### config.mk
export PLATFORM = asap7
export DESIGN_NAME = sub_seq
export DESIGN_NICKNAME = d
export VERILOG_FILES = /design/src/rtl/sub_seq.sv
export SDC_FILE = /design/constraint.sdc
export NUM_CORES = 1
export LEC_CHECK = 0
export BUFFER_PORTS_ARGS = -buffer_cell BUFx2_ASAP7_75t_R
export CAP_MARGIN = 10
export CORE_ASPECT_RATIO = 0.75
export CORE_UTILIZATION = 45
export CORNER = BC
export DETAILED_ROUTE_END_ITERATION = 10
export GPL_TIMING_DRIVEN = 0
export PLACE_DENSITY_LB_ADDON = 0.12
export SYNTH_ARGS = -nofsm -noshare
export SYNTH_HDL_FRONTEND = slang
export SYNTH_SLANG_ARGS = --single-unit
### constraint.sdc
# times in ps, capacitances in fF
create_clock -name clk -period 962 [get_ports clk]
set_input_delay 192.4 -clock clk [delete_from_list [all_inputs] [get_ports clk]]
set_output_delay 192.4 -clock clk [all_outputs]
set_load 1 [all_outputs]
### src/rtl/sub_seq.sv
// Byte-serial subtractor: y = a - b - bin, one byte per cycle with rippled borrow.
// Optional signed-overflow output enabled by defining SUB_SEQ_OVF_EN.
module sub_seq #(
  parameter int unsigned NBYTES = 4
) (
  input  logic                  clk,
  input  logic                  rst_n,
  input  logic                  start,
  input  logic [8*NBYTES-1:0]   a,
  input  logic [8*NBYTES-1:0]   b,
  input  logic                  bin,
  output logic                  busy,
  output logic                  done,
  output logic [8*NBYTES-1:0]   y,
  output logic                  bout
`ifdef SUB_SEQ_OVF_EN
  ,
  output logic                  ovf
`endif
);

  localparam int unsigned W  = 8 * NBYTES;
  localparam int unsigned KW = (NBYTES > 1) ? $clog2(NBYTES) : 1;

  typedef enum logic [1:0] {
    IDLE = 2'd0,
    RUN  = 2'd1,
    DONE = 2'd2
  } state_t;

  state_t          state_q, state_d;
  logic [W-1:0]    a_q, a_d;
  logic [W-1:0]    b_q, b_d;
  logic [W-1:0]    res_q, res_d;
  logic [KW-1:0]   k_q, k_d;
  logic            brw_q, brw_d;
  logic            busy_q, busy_d;
  logic            done_q, done_d;
  logic [W-1:0]    y_q, y_d;
  logic            bout_q, bout_d;
`ifdef SUB_SEQ_OVF_EN
  logic            ovf_q, ovf_d;
`endif

  logic [7:0]      a_byte;
  logic [7:0]      b_byte;
  logic [8:0]      diff;

  // Current byte slice and its 8-bit difference; diff[8] is the byte's borrow-out.
  always_comb begin
    a_byte = '0;
    b_byte = '0;
    for (int i = 0; i < int'(NBYTES); i++) begin
      if (k_q == KW'(i)) begin
        a_byte = a_q[8*i +: 8];
        b_byte = b_q[8*i +: 8];
      end
    end
    diff = {1'b0, a_byte} - {1'b0, b_byte} - {8'd0, brw_q};
  end

  always_comb begin
    state_d = state_q;
    a_d     = a_q;
    b_d     = b_q;
    res_d   = res_q;
    k_d     = k_q;
    brw_d   = brw_q;
    busy_d  = 1'b0;
    done_d  = 1'b0;
    y_d     = y_q;
    bout_d  = bout_q;
`ifdef SUB_SEQ_OVF_EN
    ovf_d   = ovf_q;
`endif
    case (state_q)
      IDLE, DONE: begin
        if (start) begin
          state_d = RUN;
          a_d     = a;
          b_d     = b;
          brw_d   = bin;
          k_d     = '0;
          busy_d  = 1'b1;
        end else begin
          state_d = IDLE;
        end
      end
      RUN: begin
        for (int i = 0; i < int'(NBYTES); i++) begin
          if (k_q == KW'(i)) res_d[8*i +: 8] = diff[7:0];
        end
        brw_d = diff[8];
        if (k_q == KW'(NBYTES - 1)) begin
          // Last byte: publish the full result together with the final borrow.
          state_d = DONE;
          done_d  = 1'b1;
          k_d     = '0;
          y_d     = res_d;
          bout_d  = diff[8];
`ifdef SUB_SEQ_OVF_EN
          ovf_d   = (a_q[W-1] != b_q[W-1]) && (res_d[W-1] != a_q[W-1]);
`endif
        end else begin
          k_d    = k_q + KW'(1);
          busy_d = 1'b1;
        end
      end
      default: state_d = IDLE;
    endcase
  end

  always_ff @(posedge clk) begin
    if (!rst_n) begin
      state_q <= IDLE;
      a_q     <= '0;
      b_q     <= '0;
      res_q   <= '0;
      k_q     <= '0;
      brw_q   <= 1'b0;
      busy_q  <= 1'b0;
      done_q  <= 1'b0;
      y_q     <= '0;
      bout_q  <= 1'b0;
`ifdef SUB_SEQ_OVF_EN
      ovf_q   <= 1'b0;
`endif
    end else begin
      state_q <= state_d;
      a_q     <= a_d;
      b_q     <= b_d;
      res_q   <= res_d;
      k_q     <= k_d;
      brw_q   <= brw_d;
      busy_q  <= busy_d;
      done_q  <= done_d;
      y_q     <= y_d;
      bout_q  <= bout_d;
`ifdef SUB_SEQ_OVF_EN
      ovf_q   <= ovf_d;
`endif
    end
  end

  assign busy = busy_q;
  assign done = done_q;
  assign y    = y_q;
  assign bout = bout_q;
`ifdef SUB_SEQ_OVF_EN
  assign ovf  = ovf_q;
`endif

endmodule
After elaboration in Yosys (flattened, before gate mapping)
Cells that the tools add are included.
{"block": "classes", "add_sub_neg": 3, "eq_ne": 7, "mux": 24, "reduce_logical": 8}
{"cell": "8-bit two-way mux", "n": 12}
{"cell": "8-bit by 8-bit subtractor with 9-bit output", "n": 1}
{"cell": "9-bit by 1-bit subtractor with 9-bit output", "n": 1}
{"cell": "2-bit one-hot mux with 2 select lines", "n": 2}
{"cell": "2-bit AND reduction", "n": 4}
{"cell": "2-bit == test (second input constant)", "n": 3}
{"cell": "2-bit two-way mux", "n": 3}
{"cell": "1-bit two-way mux", "n": 5}
{"cell": "2-bit by 1-bit == test with 1-bit output (second input constant)", "n": 2}
{"cell": "2-bit logical NOT", "n": 2}
{"cell": "2-bit inequality test (second input constant)", "n": 2}
{"cell": "1-bit one-hot mux with 2 select lines", "n": 2}
{"cell": "2-bit by 1-bit adder with 2-bit output (second input constant)", "n": 1}
{"cell": "2-bit nonzero test", "n": 1}
{"cell": "2-bit OR reduction", "n": 1}
{"block": "totals", "register_bits": 136, "inputBits": 68, "out_inout_bits": 35, "wordCells": 52}

Depth between registers and ports, before layout
{"block": "depth", "ltp_word": 8, "mapped_depth": 17, "depth_no_buf": 15}

Least setup slack after synthesis
Ideal clock, no wire load.
{"block": "synth_timing", "path_kind": "register -> register", "startpoint": "register k_q[0]", "endpoint": "register res_q[7]", "setup_ps": 15.2, "arrival_ps": 370.7, "setup_slack_ps": 576.0, "path_stages_with_launch": 17, "synth_period_minus_slack_ps": 386.0, "cell_sequence": "DFFHQNx1 BUFx6f BUFx2 BUFx2 OA211x2 INVx1 OA21x2 FAx1 INVx1 FAx1 OA221x2 OA33x2 OR2x2 FAx1 XNOR2x2 XNOR2x2 OA211x2"}
{"block": "synth_between", "elab_chain_cells": 8}
{"element": "start: declaration", "line": "35", "text": "logic [KW-1:0] k_q, k_d;"}
{"element": "start signal: assignment", "line": "133", "text": "k_q <= k_d;"}
{"element": "2-bit logical NOT", "line": "54, 91"}
{"element": "8-bit two-way mux (4 in a row)", "line": "54", "text": "if (k_q == KW'(i)) begin"}
{"element": "8-bit by 8-bit subtractor with 9-bit output", "line": "59", "text": "diff = {1'b0, a_byte} - {1'b0, b_byte} - {8'd0, brw_q};"}
{"element": "9-bit by 1-bit subtractor with 9-bit output", "line": "59"}
{"element": "8-bit two-way mux (*)", "line": "91", "text": "if (k_q == KW'(i)) res_d[8*i +: 8] = diff[7:0];"}
{"element": "end signal: assignment", "line": "132", "text": "res_q <= res_d;"}
{"element": "end: declaration", "line": "34", "text": "logic [W-1:0] res_q, res_d;"}
Every way passes the cells marked *; elsewhere a longest branch is shown, timed or not.
A chain may end at the register's enable or synchronous reset.

Worst setup path after layout
{"block": "layout_timing", "startpoint": "register k_q[0]", "endpoint": "register y_q[31], in the netlist y[31]"}
{"block": "layout_between", "elab_chain_cells": 8}
{"element": "2-bit logical NOT", "line": "54"}
{"element": "8-bit two-way mux (4 in a row)", "line": "54"}
{"element": "8-bit by 8-bit subtractor with 9-bit output", "line": "59"}
{"element": "9-bit by 1-bit subtractor with 9-bit output", "line": "59"}
{"element": "8-bit two-way mux", "line": "91"}
{"element": "end signal: assignment", "line": "137", "text": "y_q <= y_d;"}
{"element": "end: declaration", "line": "39", "text": "logic [W-1:0] y_q, y_d;"}
Parallel ways exist; a longest one is shown, timed or not.

==> results.yml <==
status:
  outcome: "complete, no violations"
worst_setup_path:
  r2r_start: "k_q[0]"
  startpoint_type: "flip-flop"
  r2r_cells: 17
  critPathLaunch: "k_q[0]"
  path_class: "reg2reg"
  required_ps: 1013
  cp-end-kind: "flip-flop"
  rrSetupSlack_ps: 545
  worstPathArrival_ps: 468
  cp_max_fo: 10
  r2r_end: "y[31]"
logic_synthesis:
  ys_types: 27
  syn_inst: 637
  synthTopCellsByArea: "DFFHQNx1 (44%), OA211x2 (18%), NAND2x1 (11%), BUFx2 (4.0%), INVx1 (3.9%)"
  ys_seq_elements: 128
  yosysSeqAreaShare_pct: 43.6
  yosysWarningCount: 1
  synth_top_area_cell: "DFFHQNx1"
  syn_avg_cell_area_um2: 0.134
  syn_area_um2: 85.6
  synth_top_area_share_pct: 43.6
  syn_nets: 708
final_layout:
  final_common_cell: "BUFx2"
  final_nets: 829
  final_cell_mix: "BUFx2 (150), OA211x2 (134), DFFHQNx1 (128)"
  area_growth_pct: 18.5
  drive_above_1_share_pct: 52.9
  diodes: 0
  utilization_pct: 55.0
timing:
  final-max-slew-violation-count: 0
  fin_tns_setup_ps: 0
  hold_violations: 0
  slew_headroom_pct: 69.7
  setup_violations: 0
  rsz0062_at_grt: "no"
  period_minus_slack_ps: 417
  worstMarginPinSlew_ps: 97.1
  fmax_mhz: 2400
  whs_ps: 37.1
  finalCritPeriodShare_pct: 43.3
  setup_slack_ps: 545
  skew_ps: 8.21
global_routing:
  grt_use_total_pct: 9.49
  grt_pass1_vias: 5721
  grt_overflow: 0
  grt_max_degree: 17
  grt_pass1_wl_um: 2940
die:
  initial_utilization_pct: 46.4
  pin_count: 103
  die_h_um: 13.9
  row_count: 43
  core_area_um2: 184
  die-area_um2: 250
  die_w_um: 17.9
power:
  p_leak_nw: 67.7
  ir_drop_uv: 2550
  pwr-share-comb_pct: 19.1
  power_switching_uw: 146
  p_int_uw: 434
  swShare_pct: 25.2
  clock_power_share_pct: 42.2
  pwr-share-seq_pct: 38.7
  p_per_area_nw_per_um2: 5720
clocking:
  cts_hold_buf: 0
  cts.repair.resized: 0
  cts_tree: "done"
  post-cts-setup-buffer-count: 0
  clkLatencyLatePin_ps: 67
  htreeDepth: 4
  clkSlewWorstSetupHoldPaths_ps: 11
  cts_made_buffers: 17
  clock_path_buffers: 2
  cts.sinks: 128
  root_buffer: "BUFx4"
route:
  drt-total-wl_um: 1920
  vias_per_cell: 7.13
  wl_m4_um: 181
  ant_nets: 0
  vias: 6114
  drc: 0
  dr_wl_m3_um: 771
  wl_per_cell_um: 2.24
  wl_m2_um: 890
  first_iter_violations: 170
  dr.pass1.iters: 4
place:
  gp_congestion: 0.546
  preCtsSetupSlack_ps: 544
  dpl.hpwl_um: 1470
  portBuffers: 102
worst_hold_path:
  hp-class: "reg2reg"
  holdPathEnd: "y[26]"
  holdPathStages: 1
  hp-start: "y[26]"
flow_run:
  cap_violations: 0
## critical path: stages (launching register included)
cell and delay [ps]:
DFFHQNx1 39, BUFx6f 19, BUFx2 28, BUFx2 31, AND2x2 20, AO21x1 13
OA21x2 18, FAx1 13, INVx1 14, FAx1 24, OA221x2 34, OA33x2 32
OR2x2 22, FAx1 19, XNOR2x2 29, XNOR2x2 25, OAI21x1 10, AOI21x1 10
## registers in the layout, indices dropped and copies added (netlist names)
signal	cells
brw_q	1
done	1
a_q	32
b_q	32
bout	1
y	32
busy	1
res_q	24
k_q	2
state_q	2
## stage by stage
| step | cell area [µm²] | cells | power (mW) |
|---|---|---|---|
| floorplan | 85.6 | 637 | 0.319 |
| finish | 101 | 857 | 0.580 |
| global placement | 95.5 | 825 | 0.340 |
| detailed placement | 95.5 | 825 | 0.340 |
| global route | 101 | 857 | 0.595 |
| CTS | 101 | 857 | 0.582 |
## metal layers
layer  share of wire (%)  vias up  GRT usage, %
M7                     0        -             0
M6                     0        0             0
M5                   4.0        0          3.25
M4                   9.4       73          3.60
M3                    40      365          15.4
M2                    46     3295          24.7
M1                     -     2381             -
## synth_stat cells
| cell type | number |
|---|---|
| AND3x1 | 3 |
| OA211x2 | 134 |
| AO211x2 | 10 |
| AO21x1 | 20 |
| MAJx2 | 1 |
| BUFx3 | 2 |
| OR3x1 | 3 |
| OR2x2 | 28 |
| OA21x2 | 11 |
| BUFx2 | 47 |
| XNOR2x2 | 9 |
| BUFx12f | 1 |
| OA221x2 | 1 |
| AOI21x1 | 4 |
| INVx1 | 77 |
| OAI21x1 | 7 |
| XNOR2x1 | 1 |
| INVx2 | 2 |
| DFFHQNx1 | 128 |
| NAND2x1 | 109 |
| OA33x2 | 1 |
| FAx1 | 3 |
| NOR2x1 | 3 |
| BUFx6f | 1 |
| AOI22x1 | 1 |
| AOI211x1 | 4 |
| AND2x2 | 26 |
## how the worst max path moves through the flow
stage / depth (start not counted) / end
3_5_place_dp: 16 / res_q[15]
5_1_grt: 17 / y[31]
2_1_floorplan: 16 / res_q[7]
3_3_place_gp: 16 / res_q[15]
4_1_cts: 16 / res_q[7]
6_report: 17 / y[31]
## logic make-up (layout without fill, tap and decap cells)
kind of cell / count (synthesis) / after routing / share of synthesized area (%)
adders and majority gates: 4 / 4 / 0.869
xor gates and xnor gates: 10 / 10 / 1.89
and+or+nand+nor: 172 / 172 / 17.6
AOI/OAI and AO/OA: 193 / 193 / 27.3
buffers and inverters: 130 / 264 / 8.76
DFF: 128 / 128 / 43.6
## layout make-up
| type | instances | area [µm²] |
|---|---|---|
| flip-flops and latches | 128 | 37.3 |
| clock buffers | 27 | 5.48 |
| fillers | 969 | 83.0 |
| inverters | 79 | 3.48 |
| clock inverters | 5 | 0.365 |
| plain buffers | 51 | 4.01 |
| well taps | 86 | 2.51 |
| multi-input cells | 379 | 40.8 |
| repair buffers | 102 | 7.44 |
## power groups by stage
stage          Combinational, mW  Clock, mW  Sequential, mW
6_report                   0.111      0.245           0.224
3_3_place_gp               0.110          0           0.230
5_1_grt                    0.116      0.254           0.225
4_1_cts                    0.111      0.246           0.224
3_5_place_dp               0.110          0           0.230
2_1_floorplan             0.0902          0           0.229
Note: power is estimated with default switching activity, not from simulation.
